===== config.mk =====
export PLATFORM = asap7
export DESIGN_NAME = memory_arbiter
export DESIGN_NICKNAME = d
export VERILOG_FILES = /design/src/rtl/cpu_types_pkg.sv /design/src/rtl/arb_watchdog.sv /design/src/rtl/memory_arbiter.sv
export SDC_FILE = /design/constraint.sdc
export NUM_CORES = 1
export LEC_CHECK = 0
export BUFFER_PORTS_ARGS = -buffer_cell BUFx2_ASAP7_75t_R
export CAP_MARGIN = 20
export CORE_AREA = 1 1 7.9 11.5
export CORNER = TC
export CTS_CLUSTER_SIZE = 40
export DETAILED_ROUTE_END_ITERATION = 6
export DIE_AREA = 0 0 8.9 12.5
export PLACE_DENSITY = 0.86
export SLEW_MARGIN = 10
export SYNTH_ARGS = -nofsm -noshare
export SYNTH_HDL_FRONTEND = slang
export SYNTH_HIERARCHICAL = 1
export SYNTH_MINIMUM_KEEP_SIZE = 0
export SYNTH_SLANG_ARGS = --single-unit

===== constraint.sdc =====
# times in ps, capacitances in fF
create_clock -name CLK -period 890 [get_ports CLK]
set_input_delay 89 -clock CLK [delete_from_list [all_inputs] [get_ports CLK]]
set_output_delay 89 -clock CLK [all_outputs]
set_load 2 [all_outputs]

===== src/rtl/cpu_types_pkg.sv =====
// Shared types for the memory arbiter and its neighbours.
//   word_t       : 32-bit bus word used by every address/data port
//   arbstate_t   : arbiter FSM states
//   BUS_ERR_WORD : load value returned when a transaction is aborted by timeout
package cpu_types_pkg;

    typedef logic [31:0] word_t;

    typedef enum logic [1:0] {
        IDLE   = 2'd0,
        DGRANT = 2'd1,
        IGRANT = 2'd2
    } arbstate_t;

    localparam word_t BUS_ERR_WORD = 32'hBAD0BAD0;

endpackage


===== src/rtl/arb_watchdog.sv =====
// Grant watchdog: counts cycles spent in a grant state and flags a stuck RAM.
//   CLK, RST : clock, synchronous active-high reset
//   clear    : zero the counter (arbiter is idle)
//   enable   : a grant is in progress, count this cycle
//   ack      : RAM acknowledged this cycle (beats the timeout)
//   bus_err  : combinational pulse in the cycle the grant is aborted
module arb_watchdog #(
    parameter int unsigned TIMEOUT = 64
) (
    input  logic CLK,
    input  logic RST,
    input  logic clear,
    input  logic enable,
    input  logic ack,
    output logic bus_err
);

    localparam int unsigned TW = (TIMEOUT > 1) ? $clog2(TIMEOUT) : 1;
    localparam logic [TW-1:0] LAST = TW'(TIMEOUT - 1);

    logic [TW-1:0] tcount;

    // Holds at LAST so the counter can never wrap back to an innocent value.
    always_ff @(posedge CLK) begin
        if (RST || clear) begin
            tcount <= '0;
        end else if (enable && tcount != LAST) begin
            tcount <= tcount + 1'b1;
        end
    end

    assign bus_err = enable && (tcount == LAST) && !ack;

endmodule


===== src/rtl/memory_arbiter.sv =====
// Arbiter sharing one single-ported RAM between instruction fetch and data
// access. Data has priority; after MAX_DSTREAK data grants with a pending
// fetch the fetch is forced. One transaction at a time, one idle cycle
// between grants, and a watchdog aborts grants that never see ram_ack.
//   CLK, RST              : clock, synchronous active-high reset
//   halt                  : blocks new instruction grants
//   iREN, iaddr           : instruction read request
//   dREN, dWEN, daddr,
//   dstore                : data read/write request
//   ramload, ram_ack      : RAM response
//   iwait/iload,
//   dwait/dload           : requester hold and returned data
//   ramREN, ramWEN,
//   ramaddr, ramstore     : RAM command
//   bus_err               : one-cycle pulse on timeout abort
module memory_arbiter
    import cpu_types_pkg::*;
#(
    parameter int unsigned MAX_DSTREAK = 4,
    parameter int unsigned TIMEOUT     = 64
) (
    input  logic  CLK,
    input  logic  RST,
    input  logic  halt,
    input  logic  iREN,
    input  word_t iaddr,
    input  logic  dREN,
    input  logic  dWEN,
    input  word_t daddr,
    input  word_t dstore,
    input  word_t ramload,
    input  logic  ram_ack,
    output logic  iwait,
    output logic  dwait,
    output word_t iload,
    output word_t dload,
    output logic  ramREN,
    output logic  ramWEN,
    output word_t ramaddr,
    output word_t ramstore,
    output logic  bus_err
);

    localparam int unsigned SW = $clog2(MAX_DSTREAK + 1);
    localparam logic [SW-1:0] STREAK_MAX = SW'(MAX_DSTREAK);

    arbstate_t     state;
    arbstate_t     next_state;
    logic [SW-1:0] dstreak;
    logic          dreq;
    logic          force_i;
    logic          granted;
    logic          done;
    logic          expired;

    assign dreq    = dREN | dWEN;
    assign force_i = (dstreak == STREAK_MAX) && iREN && !halt;
    assign granted = (state != IDLE);
    assign done    = granted && (ram_ack || expired);
    assign bus_err = expired;

    arb_watchdog #(
        .TIMEOUT (TIMEOUT)
    ) u_watchdog (
        .CLK     (CLK),
        .RST     (RST),
        .clear   (!granted),
        .enable  (granted),
        .ack     (ram_ack),
        .bus_err (expired)
    );

    always_ff @(posedge CLK) begin
        if (RST) begin
            state <= IDLE;
        end else begin
            state <= next_state;
        end
    end

    // Streak only matters while a fetch is actually waiting.
    always_ff @(posedge CLK) begin
        if (RST || !iREN) begin
            dstreak <= '0;
        end else if (state == IGRANT && done) begin
            dstreak <= '0;
        end else if (state == DGRANT && done && dstreak != STREAK_MAX) begin
            dstreak <= dstreak + 1'b1;
        end
    end

    // Every grant returns to IDLE, so each transaction costs an idle cycle.
    always_comb begin
        next_state = state;
        case (state)
            IDLE: begin
                if (dreq && !force_i) begin
                    next_state = DGRANT;
                end else if (iREN && !halt) begin
                    next_state = IGRANT;
                end
            end
            DGRANT: if (!dreq || ram_ack || expired) next_state = IDLE;
            IGRANT: if (!iREN || ram_ack || expired) next_state = IDLE;
            default: next_state = IDLE;
        endcase
    end

    always_comb begin
        iwait    = iREN;
        dwait    = dreq;
        iload    = '0;
        dload    = '0;
        ramREN   = 1'b0;
        ramWEN   = 1'b0;
        ramaddr  = '0;
        ramstore = '0;
        case (state)
            DGRANT: begin
                ramaddr  = daddr;
                ramstore = dstore;
                ramWEN   = dWEN;
                ramREN   = dREN && !dWEN;
                if (ram_ack) begin
                    dwait = 1'b0;
                    dload = ramload;
                end else if (expired) begin
                    dwait = 1'b0;
                    dload = BUS_ERR_WORD;
                end
            end
            IGRANT: begin
                ramaddr = iaddr;
                ramREN  = iREN;
                if (ram_ack) begin
                    iwait = 1'b0;
                    iload = ramload;
                end else if (expired) begin
                    iwait = 1'b0;
                    iload = BUS_ERR_WORD;
                end
            end
            default: ;
        endcase
    end

endmodule

==> summary by stage, run 1 <==
Run status
The run finished with clean final reports.

STA
Of the available clock period, the critical path in the final layout requires 0.669. The final number of max-transition violations is 0. Setup repair after global routing left no endpoint under its margin.

The clock skew is 2.64 ps. The total of endpoints with negative setup slack in the final report is 0. Measured against its own limit, the worst slew margin works out to 0.201. The number of failing hold endpoints at the final stage is 0.

The slew at the pin closest to its max-slew limit is 256 ps. For the finished layout, the period the worst path requires is 595 ps. The final total negative setup slack is 0 ps. Static timing analysis puts the maximum clock frequency at 1.68 GHz.

Min path
The worst hold path begins at u_watchdog/tcount[4]. The worst hold path belongs to the class flop to flop.

Clock tree
The number of gates resized after CTS was 0. TritonCTS created 3 clock buffers. TritonCTS built the clock tree. The longest clock path from root to sink contains 2 buffers.

The post-CTS repair timing setup buffer count is 0. The number of buffers inserted by hold repair at cts is 0. Clock tree synthesis found a total of 11 sinks. The root buffer cell is BUFx2_ASAP7_75t_R. In this run the number of H-tree levels came out at 1. Clock-pin slew was measured on the worst setup and hold paths at 21 ps. At the later pin of the worst-skew pair, clock insertion delay measures 40 ps.

Setup path
The launching element type of the critical path is a flop. The setup slack of the most critical reg-to-reg path is 393 ps. The kind of capture point of the worst setup path is a primary output.

By startpoint and endpoint, the worst setup path is classified as flop to primary output. The beginning of the worst register-to-register path is state[1]. The data required time of the worst path is 801 ps. STA puts the critical path data arrival time at 506 ps. The maximum fanout count along the critical path is 37. The first element of the critical path is state[1].

Floorplan
The count of boundary I/O pins is 268. For this configuration, the core starts out at a cell density of 0.365. The row count is 38. The vertical extent of the die is 12.5 um. The die width is 8.90 um. The die covers 111 sq um. The core region area is 70.4 sq um.

Pwr
The completed layout was analyzed and its total power is 0.0710 mW. The total power per unit cell area is 1580 nW/um^2. For this design the static power due to leakage is 44.4 nW. The worst-case IR drop observed on VDD is 456 uV.

Placed design
At the end of routability-driven placement, the weighted congestion stood at 0.598. Input and output buffers added on the ports amount to 267. Detailed placement finished with a half-perimeter wire length of 990 um.

Detailed routing
Summed over all layers, the routed wires come to 1160 um. The first routing iteration left 61 violations. The detailed router placed 3479 vias in this run. After detailed routing, the average wire length per cell comes to 2.09 um. The post-route DRC violation count is 0. The number of routed nets with antenna violations is 0. The via count normalized by instance count is 6.28. The pre-antenna-repair detailed-routing pass consisted of 3 iterations.

Flow run
The reported max-cap violation count is 0.

Synth
The per-instance average area after synthesis is 0.108 sq um. The total nets after synthesis is 372. The netlist uses 28 different library cells. The largest total area in the synthesized netlist belongs to AND3x1_ASAP7_75t_R. Synthesis handed over a netlist of 237 instances. In the post-synthesis netlist, the biggest area contributors are AND3x1_ASAP7_75t_R, AO22x1_ASAP7_75t_R, OA21x2_ASAP7_75t_R.

The share of synthesized area in the top cell type comes to 0.235. The number of synthesis warnings is 33. For this run, the register share of the synthesized area comes to 0.125. Counting flops and latches in the post-synthesis netlist gives 11.

After synthesis the cells add up to 25.7 sq um.

Final layout
The repair_antennas step left the layout with diodes totalling 0. For this run, the post-layout net count is 614. Compared with the post-synthesis result, the final layout area differs by 75.3%. The fill cell total of the finished layout is 387.

The proportion of layout cells with a drive suffix above 1 is 0.686.

Global route
The total overflow left after global routing is 0. The via count of the first global-routing pass is 3382. The first global-routing pass estimated 1670 um of wire. The global-route total usage across every layer is 0.118.

The largest net degree at the start of global routing is 51.
==> per-layer routing <==
| layer | wire length [um] | vias up | global-route usage |
|---|---|---|---|
| M7 | 0 | - | 0 |
| M3 | 480 | 385 | 0.225 |
| M6 | 0 | 0 | 0 |
| M5 | 115 | 0 | 0.0657 |
| M1 | - | 1362 | - |
| M2 | 339 | 1620 | 0.213 |
| M4 | 222 | 112 | 0.0825 |
==> sequential cells by signal (all words and copies together) (netlist names) <==
| name | flops |
|---|---|
| u_watchdog/tcount | 6 |
| dstreak | 3 |
| state | 2 |
==> path summary, 6_finish.rpt <==
| path | endpoint | cells past startpoint |
|---|---|---|
| min reg2reg | u_watchdog/tcount[4] | 1 |
| min | u_watchdog/tcount[4] | 1 |
| max reg2reg | dstreak[2] | 9 |
| max | iload[31] | 7 |
==> cell type report <==
type,count,area [sq um],area share
repair buffers,267,19.5,0.433
clock buffers,4,0.292,0.00648
well taps,76,2.22,0.0493
flip-flops and latches,11,3.21,0.0713
inverters,14,0.685,0.0152
multi-input cells,182,19.1,0.425
==> cell usage in the layout, fill, tap and decap left out <==
cell / n
AND2x2_ASAP7_75t_R: 3
AND2x4_ASAP7_75t_R: 2
AND3x1_ASAP7_75t_R: 69
AND3x2_ASAP7_75t_R: 1
AO21x1_ASAP7_75t_R: 1
AO22x1_ASAP7_75t_R: 32
AO32x1_ASAP7_75t_R: 2
AOI211x1_ASAP7_75t_R: 2
AOI21x1_ASAP7_75t_R: 3
AOI221x1_ASAP7_75t_R: 1
BUFx2_ASAP7_75t_R: 271
DFFHQNx1_ASAP7_75t_R: 11
INVx1_ASAP7_75t_R: 10
INVx2_ASAP7_75t_R: 3
INVx3_ASAP7_75t_R: 1
NAND2x1_ASAP7_75t_R: 3
NOR2x1_ASAP7_75t_R: 2
NOR2x2_ASAP7_75t_R: 1
NOR3x1_ASAP7_75t_R: 3
NOR3x2_ASAP7_75t_R: 1
OA211x2_ASAP7_75t_R: 4
OA21x2_ASAP7_75t_R: 38
OAI21x1_ASAP7_75t_R: 1
OR2x2_ASAP7_75t_R: 3
OR3x1_ASAP7_75t_R: 7
OR4x1_ASAP7_75t_R: 3
==> synth_stat cells, drive strengths merged <==
cell,number
OR3,7
AO21,1
OR2,3
AND2,5
OA211,4
AO32,2
OR4,3
AO22,32
NOR3,4
INV,14
OA21,38
NAND2,3
AOI21,3
BUF,30
NOR2,3
AOI221,1
AND3,70
AOI211,2
OAI21,1
DFFHQN,11
==> stage by stage <==
| step | setup slack [ps] | std cells | hold WS (ps) | utilization | instance area (sq um) |
|---|---|---|---|---|---|
| floorplan | 488 | 237 | 62.0 | - | 25.7 |
| global placement | 353 | 550 | 64.9 | 0.635 | 44.7 |
| detailed placement | 346 | 550 | 65.5 | 0.635 | 44.7 |
| CTS | 298 | 554 | 65.8 | 0.639 | 45.0 |
| global route | 276 | 554 | 67.8 | 0.639 | 45.0 |
| finish | 295 | 554 | 65.7 | 0.639 | 45.0 |
==> kinds of logic (layout without fill, tap and decap cells) <==
family	count (synthesis)	in the layout	synth area share
AND/OR/NAND/NOR	98	98	0.360
flip-flops	11	11	0.125
AO/OA/AOI/OAI	84	84	0.385
buffers and inverters	44	285	0.130
==> critical path, cell delays in order, from the launching register on <==
cell and delay (ps):
DFFHQNx1_ASAP7_75t_R 144, NAND2x1_ASAP7_75t_R 75, INVx1_ASAP7_75t_R 49, OR3x1_ASAP7_75t_R 46, NOR3x1_ASAP7_75t_R 30, OA21x2_ASAP7_75t_R 61
OA21x2_ASAP7_75t_R 33, BUFx2_ASAP7_75t_R 22
==> where the power goes <==
group	internal, mW	total, mW	switching [mW]
clock network	0.00455	0.00939	0.00484
registers	0.0150	0.0161	0.00110
logic	0.0236	0.0455	0.0218
total	0.0432	0.0710	0.0278
Power figures use the tool's default switching activity.
==> run 2: changes to the inputs <==
- CORE_AREA: 1 1 7.9 11.5 -> 1 1 8.2 12
- DIE_AREA: 0 0 8.9 12.5 -> 0 0 9.2 13
- PLACE_DENSITY: 0.86 -> 0.79
- clock period: 890 -> 590 ps (I/O delays scaled with it)
==> run 2 against run 1 <==
Against the previous run: sequential share of layout area hardly changed; first-iteration DRC count down 34%; routed wire length grew 0.86%; register-to-register slack lost 180 ps; total power increased by 57%.
==> summary by stage, run 2 (synthesized netlist as in run 1, its figures left out) <==
Final layout
The register with the highest flop count is u_watchdog/tcount (unchanged). Largest registers: u_watchdog/tcount: 6 flops, dstreak: 3 flops, state: 2 flops (unchanged). Leading cell types in the layout, fill and taps excluded: BUFx2_ASAP7_75t_R, AND3x1_ASAP7_75t_R, OA21x2_ASAP7_75t_R (unchanged). The proportion of layout cells with a drive suffix above 1 is 0.687 (was 0.686). The number of diodes is 0 (unchanged).

The area growth from synthesis to final layout is 76.4% (was 75.3%). The most common library cell in the layout ignoring fill and taps is BUFx2_ASAP7_75t_R (unchanged). The number of non-filler instances in the completed layout is 559 (was 554). The number of flip-flops under the largest register name came to 6 (unchanged). The count of nets after finishing is 615 (was 614).

Detailed routing
The post-detailed-route wirelength per cell is 2.09 um (about the same). The final routed wirelength across all metal layers is 1170 um (was 1160 um). The via count normalized by instance count is 6.27 (was 6.28).

The iteration-0 DRC count of the detailed router is 40 (was 61). The vias after detailed routing is 3504 (was 3479). The post-route DRC violation count came to 0 (unchanged). The iteration count of the initial detailed-routing pass is 3 (unchanged). The number of routed nets with antenna violations is 0 (unchanged).

Clock tree
The number of CTS-inserted buffers is 3 (unchanged). The maximum count of clock buffers along a single path came to 2 (unchanged). The depth of the CTS H-tree is 1 (unchanged). The clock tree from TritonCTS is done (unchanged). The post-CTS repair timing setup buffer count was 0 (unchanged). The later-pin clock latency in the skew report is 48 ps (was 40 ps). The root buffer cell is BUFx4_ASAP7_75t_R (was BUFx2_ASAP7_75t_R). The number of sinks handled by clock tree synthesis was 11 (unchanged).

The number of buffers inserted by hold repair at cts came to 0 (unchanged). The count of cells resized by post-cts repair is 0 (unchanged). The clock edge transition at the registers on the reported setup and hold paths came to 15 ps (was 21 ps).

Global route
The global routing usage on M2 was 0.215 (was 0.213). The total global routing overflow was 0 (unchanged). The M4 track demand over resource in global routing was 0.0816 (was 0.0825). The M3 capacity usage during global routing is 0.207 (was 0.225). The largest net degree at the start of global routing is 51 (unchanged). The via count of the first global-routing pass is 3224 (was 3382). The global-route total usage across every layer is 0.112 (was 0.118).

The global-route wire length before repair is 1720 um (was 1670 um). The routing layer with the top usage in global route is M2 (was M3).

Setup path
The kind of critical path was flop to primary output (unchanged). The beginning of the worst register-to-register path is state[0] (was state[1]). The setup slack of the most critical reg-to-reg path is 218 ps (was 393 ps).

The kind of capture point of the worst setup path is a primary output (unchanged). The count of cells along the worst register-to-register path came to 9 (unchanged). The critical path data arrival time is 390 ps (was 506 ps). The data required time of the worst path is 531 ps (was 801 ps). The maximum fanout count along the critical path was 18 (was 37). The destination of the worst register-to-register timing path is dstreak[2] (unchanged). The launching element type of the critical path is a flop (unchanged). The first element of the critical path was state[0] (was state[1]). The timing endpoint of the critical path is iload[31] (unchanged).

STA
The slew at the pin closest to its max-slew limit is 202 ps (was 256 ps). The final total negative setup slack is 0 ps (unchanged). Setup repair after global routing missed its margin: no (unchanged).

The worst relative slew slack is 0.369 (was 0.201). Timing would allow up to 2.23 GHz. The number of failing hold endpoints at the final stage is 0 (unchanged). The total of endpoints with negative setup slack in the final report is 0 (unchanged). The clock skew was 1.87 ps (was 2.64 ps).

The final number of max-transition violations is 0 (unchanged). In the finished design, the share of the clock period the worst path needs comes to 0.760. Subtracting the final worst setup slack from the clock period gives 449 ps.

Floorplan
The floorplan die area is 120 sq um (was 111 sq um). The starting density of the core came to 0.333 (was 0.365). The vertical extent of the die was 13 um (was 12.5 um). The die width is 9.20 um (was 8.90 um). The row count came to 40 (was 38). The count of boundary I/O pins was 268 (unchanged). The core region area is 77.0 sq um (was 70.4 sq um).

Pwr
The part of the total power dissipated in the clock network came to 0.165 (was 0.132). The net switching component of the power is 0.0421 mW (was 0.0278 mW). The worst voltage drop across the vdd grid was 904 uV (was 456 uV). The cell leakage power is 44.8 nW (was 44.4 nW).

The sequential power share is 0.212 (was 0.227). The total power per unit cell area is 2460 nW/um^2 (was 1580 nW/um^2). The final total power is 0.111 mW (was 0.0710 mW). The combinational power share came to 0.623 (was 0.640). The share of total power consumed by net switching is 0.378 (was 0.391). The internal portion of total power is 0.0693 mW (was 0.0432 mW).

Placed design
The number of input and output port buffers inserted came to 267 (unchanged). The global placer's final weighted congestion came to 0.617 (was 0.598). The post-placement cell count is 555 (was 550).

The detailed placer's ending HPWL is 991 um (was 990 um).

Min path
The classification of the worst-slack hold path was input pin to flop (was flop to flop).

Run status
Result of the run: completed (unchanged).

Flow run
The reported max-cap violation count is 0 (unchanged).
-- run 2: worst min-delay path by stage --
stage                         startpoint              endpoint  slack [ps]  depth (start not counted)
floorplan                            RST              state[1]          54                          1
global placement    u_watchdog/tcount[4]  u_watchdog/tcount[4]          65                          1
detailed placement  u_watchdog/tcount[4]  u_watchdog/tcount[4]          65                          1
CTS                                  RST              state[1]          31                          2
global route                         RST              state[1]          32                          2
finish                               RST              state[1]          32                          2
-- run 2: worst max-delay path: stages (launching register included) --
cell and delay [ps]:
DFFHQNx1_ASAP7_75t_R 72, NAND2x1_ASAP7_75t_R 36, INVx1_ASAP7_75t_R 38, OR3x1_ASAP7_75t_R 44, NOR3x1_ASAP7_75t_R 30, OA21x2_ASAP7_75t_R 62
OA21x2_ASAP7_75t_R 33, BUFx2_ASAP7_75t_R 22
-- run 2: metal layers --
| metal | vias up | part of all wire | wire [um] |
|---|---|---|---|
| M7 | - | 0 | 0 |
| M6 | 0 | 0 | 0 |
| M5 | 0 | 0.087 | 102 |
| M4 | 124 | 0.18 | 207 |
| M3 | 364 | 0.42 | 490 |
| M2 | 1652 | 0.31 | 367 |
| M1 | 1364 | - | - |
-- run 2: area by class of cell --
cell class              count  area, sq um
fillers                   436         31.7
repair buffers            268         19.6
multi-input cells         182         19.1
flip-flops and latches     11         3.21
well taps                  80         2.33
inverters                  14        0.685
clock buffers               4        0.379
-- run 2: power groups by stage --
stage          Combinational (mW)  Sequential (mW)  Clock, mW
5_1_grt                    0.0725           0.0236     0.0196
2_1_floorplan              0.0390           0.0241          0
6_report                   0.0694           0.0236     0.0184
4_1_cts                    0.0698           0.0236     0.0186
3_3_place_gp               0.0691           0.0243          0
3_5_place_dp               0.0696           0.0243          0
-- run 2: stage by stage --
stage | hold slack (ps) | area (sq um) | util | setup slack, ps
after global routing | 32.4 | 45.3 | 0.588 | 127
after detailed placement | 65.4 | 44.9 | 0.583 | 196
after floorplan | 53.7 | 25.7 | - | 218
after global placement | 65.3 | 44.9 | 0.583 | 203
final | 32.2 | 45.3 | 0.588 | 141
after CTS | 31.2 | 45.3 | 0.588 | 143
==> run 3: changes to the inputs <==
- clock period: 590 -> 430 ps (I/O delays scaled with it)
==> run 3 against run 2 <==
Against the previous run: via count up 0.54%; worst hold slack got worse by 17 ps; total power grew 38%; die area unchanged; critical path depth increased by 1; critical endpoint is now iload[12].
==> summary by stage, run 3 (synthesized netlist as in run 1, its figures left out) <==
Floorplan
The row count is 40 (unchanged). The core region area is 77.0 sq um (unchanged). The die width is 9.20 um (unchanged).

The vertical extent of the die came to 13 um (unchanged). The count of boundary I/O pins is 268 (unchanged). The starting density of the core is 0.333 (unchanged).

The floorplan die area is 120 sq um (unchanged).

Clock tree
The number of CTS-inserted buffers is 3 (unchanged). The number of buffers inserted by hold repair at cts was 0 (unchanged). The later-pin clock latency in the skew report is 48 ps (about the same). The maximum count of clock buffers along a single path was 2 (unchanged). The number of sinks handled by clock tree synthesis was 11 (unchanged). The clock tree from TritonCTS is done (unchanged). The depth of the CTS H-tree is 1 (unchanged). The root buffer cell is BUFx4_ASAP7_75t_R (unchanged). The clock edge transition at the registers on the reported setup and hold paths is 16 ps (was 15 ps).

Final layout
The fill cell total of the finished layout is 439 (was 436). The number of non-filler instances in the completed layout is 565 (was 559). The register with the highest flop count was u_watchdog/tcount (unchanged). The proportion of layout cells with a drive suffix above 1 is 0.693 (was 0.687). The summed area of non-filler cells in the final layout was 45.9 sq um (was 45.3 sq um). Leading cell types in the layout, fill and taps excluded: BUFx2_ASAP7_75t_R, AND3x1_ASAP7_75t_R, OA21x2_ASAP7_75t_R (unchanged). The utilization after layout was 0.596 (was 0.588). The area growth from synthesis to final layout is 78.8% (was 76.4%). The most common library cell in the layout ignoring fill and taps is BUFx2_ASAP7_75t_R (unchanged). The number of flip-flops under the largest register name is 6 (unchanged).

Largest registers: u_watchdog/tcount: 6 flops, dstreak: 3 flops, state: 2 flops (unchanged). The count of nets after finishing is 621 (was 615). The number of diodes is 0 (unchanged).

STA
The routed design could run at a clock period as short as 415 ps. The post-layout worst setup margin came to 15.2 ps (was 141 ps). The number of failing hold endpoints at the final stage is 0 (unchanged). The achievable clock frequency is 2.41 GHz. The final total negative setup slack is 0 ps (unchanged). The final hold slack was 15.3 ps (was 32.2 ps). The total of endpoints with negative setup slack in the final report is 0 (unchanged). The slew at the pin closest to its max-slew limit is 93.9 ps (was 202 ps). The worst relative slew slack is 0.707 (was 0.369). The final number of max-transition violations is 0 (unchanged).

The clock skew is 1.73 ps (was 1.87 ps). The post-route fraction of the period consumed by the critical path is 0.965. Setup repair after global routing missed its margin: no (unchanged).

Global route
The via count of the first global-routing pass is 3287 (was 3224). The global-route total usage across every layer is 0.112 (about the same). The total global routing overflow is 0 (unchanged). The largest net degree at the start of global routing is 51 (unchanged).

The global-route wire length before repair came to 1730 um (was 1720 um).

Detailed routing
The M4 wire length was 192 um (was 207 um). The M2 routed wirelength after detailed routing is 366 um (was 367 um). The final routed wirelength across all metal layers is 1160 um (was 1170 um).

The post-route DRC violation count is 0 (unchanged). The M3 wire length is 498 um (was 490 um). The iteration count of the initial detailed-routing pass is 3 (unchanged). The vias after detailed routing is 3523 (was 3504). The number of routed nets with antenna violations is 0 (unchanged).

The via count normalized by instance count came to 6.24 (was 6.27). The iteration-0 DRC count of the detailed router is 35 (was 40). The post-detailed-route wirelength per cell was 2.06 um (was 2.09 um).

Setup path
The critical path data arrival time was 372 ps (was 390 ps). The data required time of the worst path is 387 ps (was 531 ps). The family of cells with the greatest summed delay on the critical path is simple AND/OR/NAND/NOR gates (unchanged). The most used cell along the critical path is OA21x2_ASAP7_75t_R (unchanged). The critical path's largest stage delay came to 73 ps (was 72 ps). The highest-delay cell along the critical path is DFFHQNx1_ASAP7_75t_R (unchanged). Cell Chain, Critical Path: NAND2x1 -> INVx2 -> OR3x1 -> NOR3x1 -> OA21x2 -> BUFx6f -> OA21x2 -> BUFx2 (was NAND2x1 -> INVx1 -> OR3x1 -> NOR3x1 -> OA21x2 -> OA21x2 -> BUFx2).

The kind of capture point of the worst setup path was a primary output (unchanged). The kind of critical path is flop to primary output (unchanged). The maximum fanout count along the critical path was 14 (was 18).

The number of buffers and inverters on the critical path is 3 (was 2). The launching element type of the critical path is a flop (unchanged).

Placed design
The setup slack after placement is 54.5 ps (was 196 ps). The area after detailed placement came to 45.2 sq um (was 44.9 sq um). The detailed placer's ending HPWL is 990 um (was 991 um). The post-placement cell count was 558 (was 555).

The number of input and output port buffers inserted is 267 (unchanged). The global placer's final weighted congestion is 0.616 (was 0.617).

Min path
The classification of the worst-slack hold path is input pin to flop (unchanged).

Flow run
The reported max-cap violation count is 0 (unchanged).

Pwr
The cell leakage power was 45.8 nW (was 44.8 nW). The worst voltage drop across the vdd grid is 1040 uV (was 904 uV). The final total power is 0.154 mW (was 0.111 mW). The total power per unit cell area was 3360 nW/um^2 (was 2460 nW/um^2).

Run status
Result of the run: completed (unchanged).
[run 3: layout make-up]
cell class              instances  area (sq um)  share of cell area
clock buffers                   4         0.379             0.00826
inverters                      14         0.700              0.0153
multi-input cells             183          19.2               0.419
flip-flops and latches         11          3.21              0.0699
well taps                      80          2.33              0.0508
repair buffers                273          20.0               0.437
[run 3: worst paths after layout]
| kind | from | endpoint | slack, ps | depth (start not counted) |
|---|---|---|---|---|
| worst max-delay path | state[0] | iload[12] | 15 | 8 |
| worst min-delay path | RST | state[1] | 15 | 2 |
| worst max register to register | state[0] | dstreak[2] | 64 | 9 |
| worst min register to register | u_watchdog/tcount[4] | u_watchdog/tcount[4] | 66 | 1 |
[run 3: repair_timing]
| action | in CTS | in global routing |
|---|---|---|
| gates cloned | 0 | 1 |
| endpoints found under the setup margin | 2 | 32 |
| setup buffers | 2 | 0 |
| gates resized for setup | 0 | 1 |
[run 3: layer usage]
metal  global-route usage  up-vias  part of all wire
M1                      -     1378                 -
M2                  0.224     1669              0.31
M3                  0.208      345              0.43
M4                 0.0627      131              0.17
M5                 0.0574        0             0.090
M6                      0        0                 0
M7                      0        -                 0
[run 3: power by group]
| group | internal, mW | leakage [nW] | switching (mW) | total (mW) |
|---|---|---|---|---|
| Clock | 0.0148 | 0.426 | 0.0105 | 0.0252 |
| Sequential | 0.0313 | 2.42 | 0.00110 | 0.0324 |
| Combinational | 0.0500 | 43.0 | 0.0466 | 0.0966 |
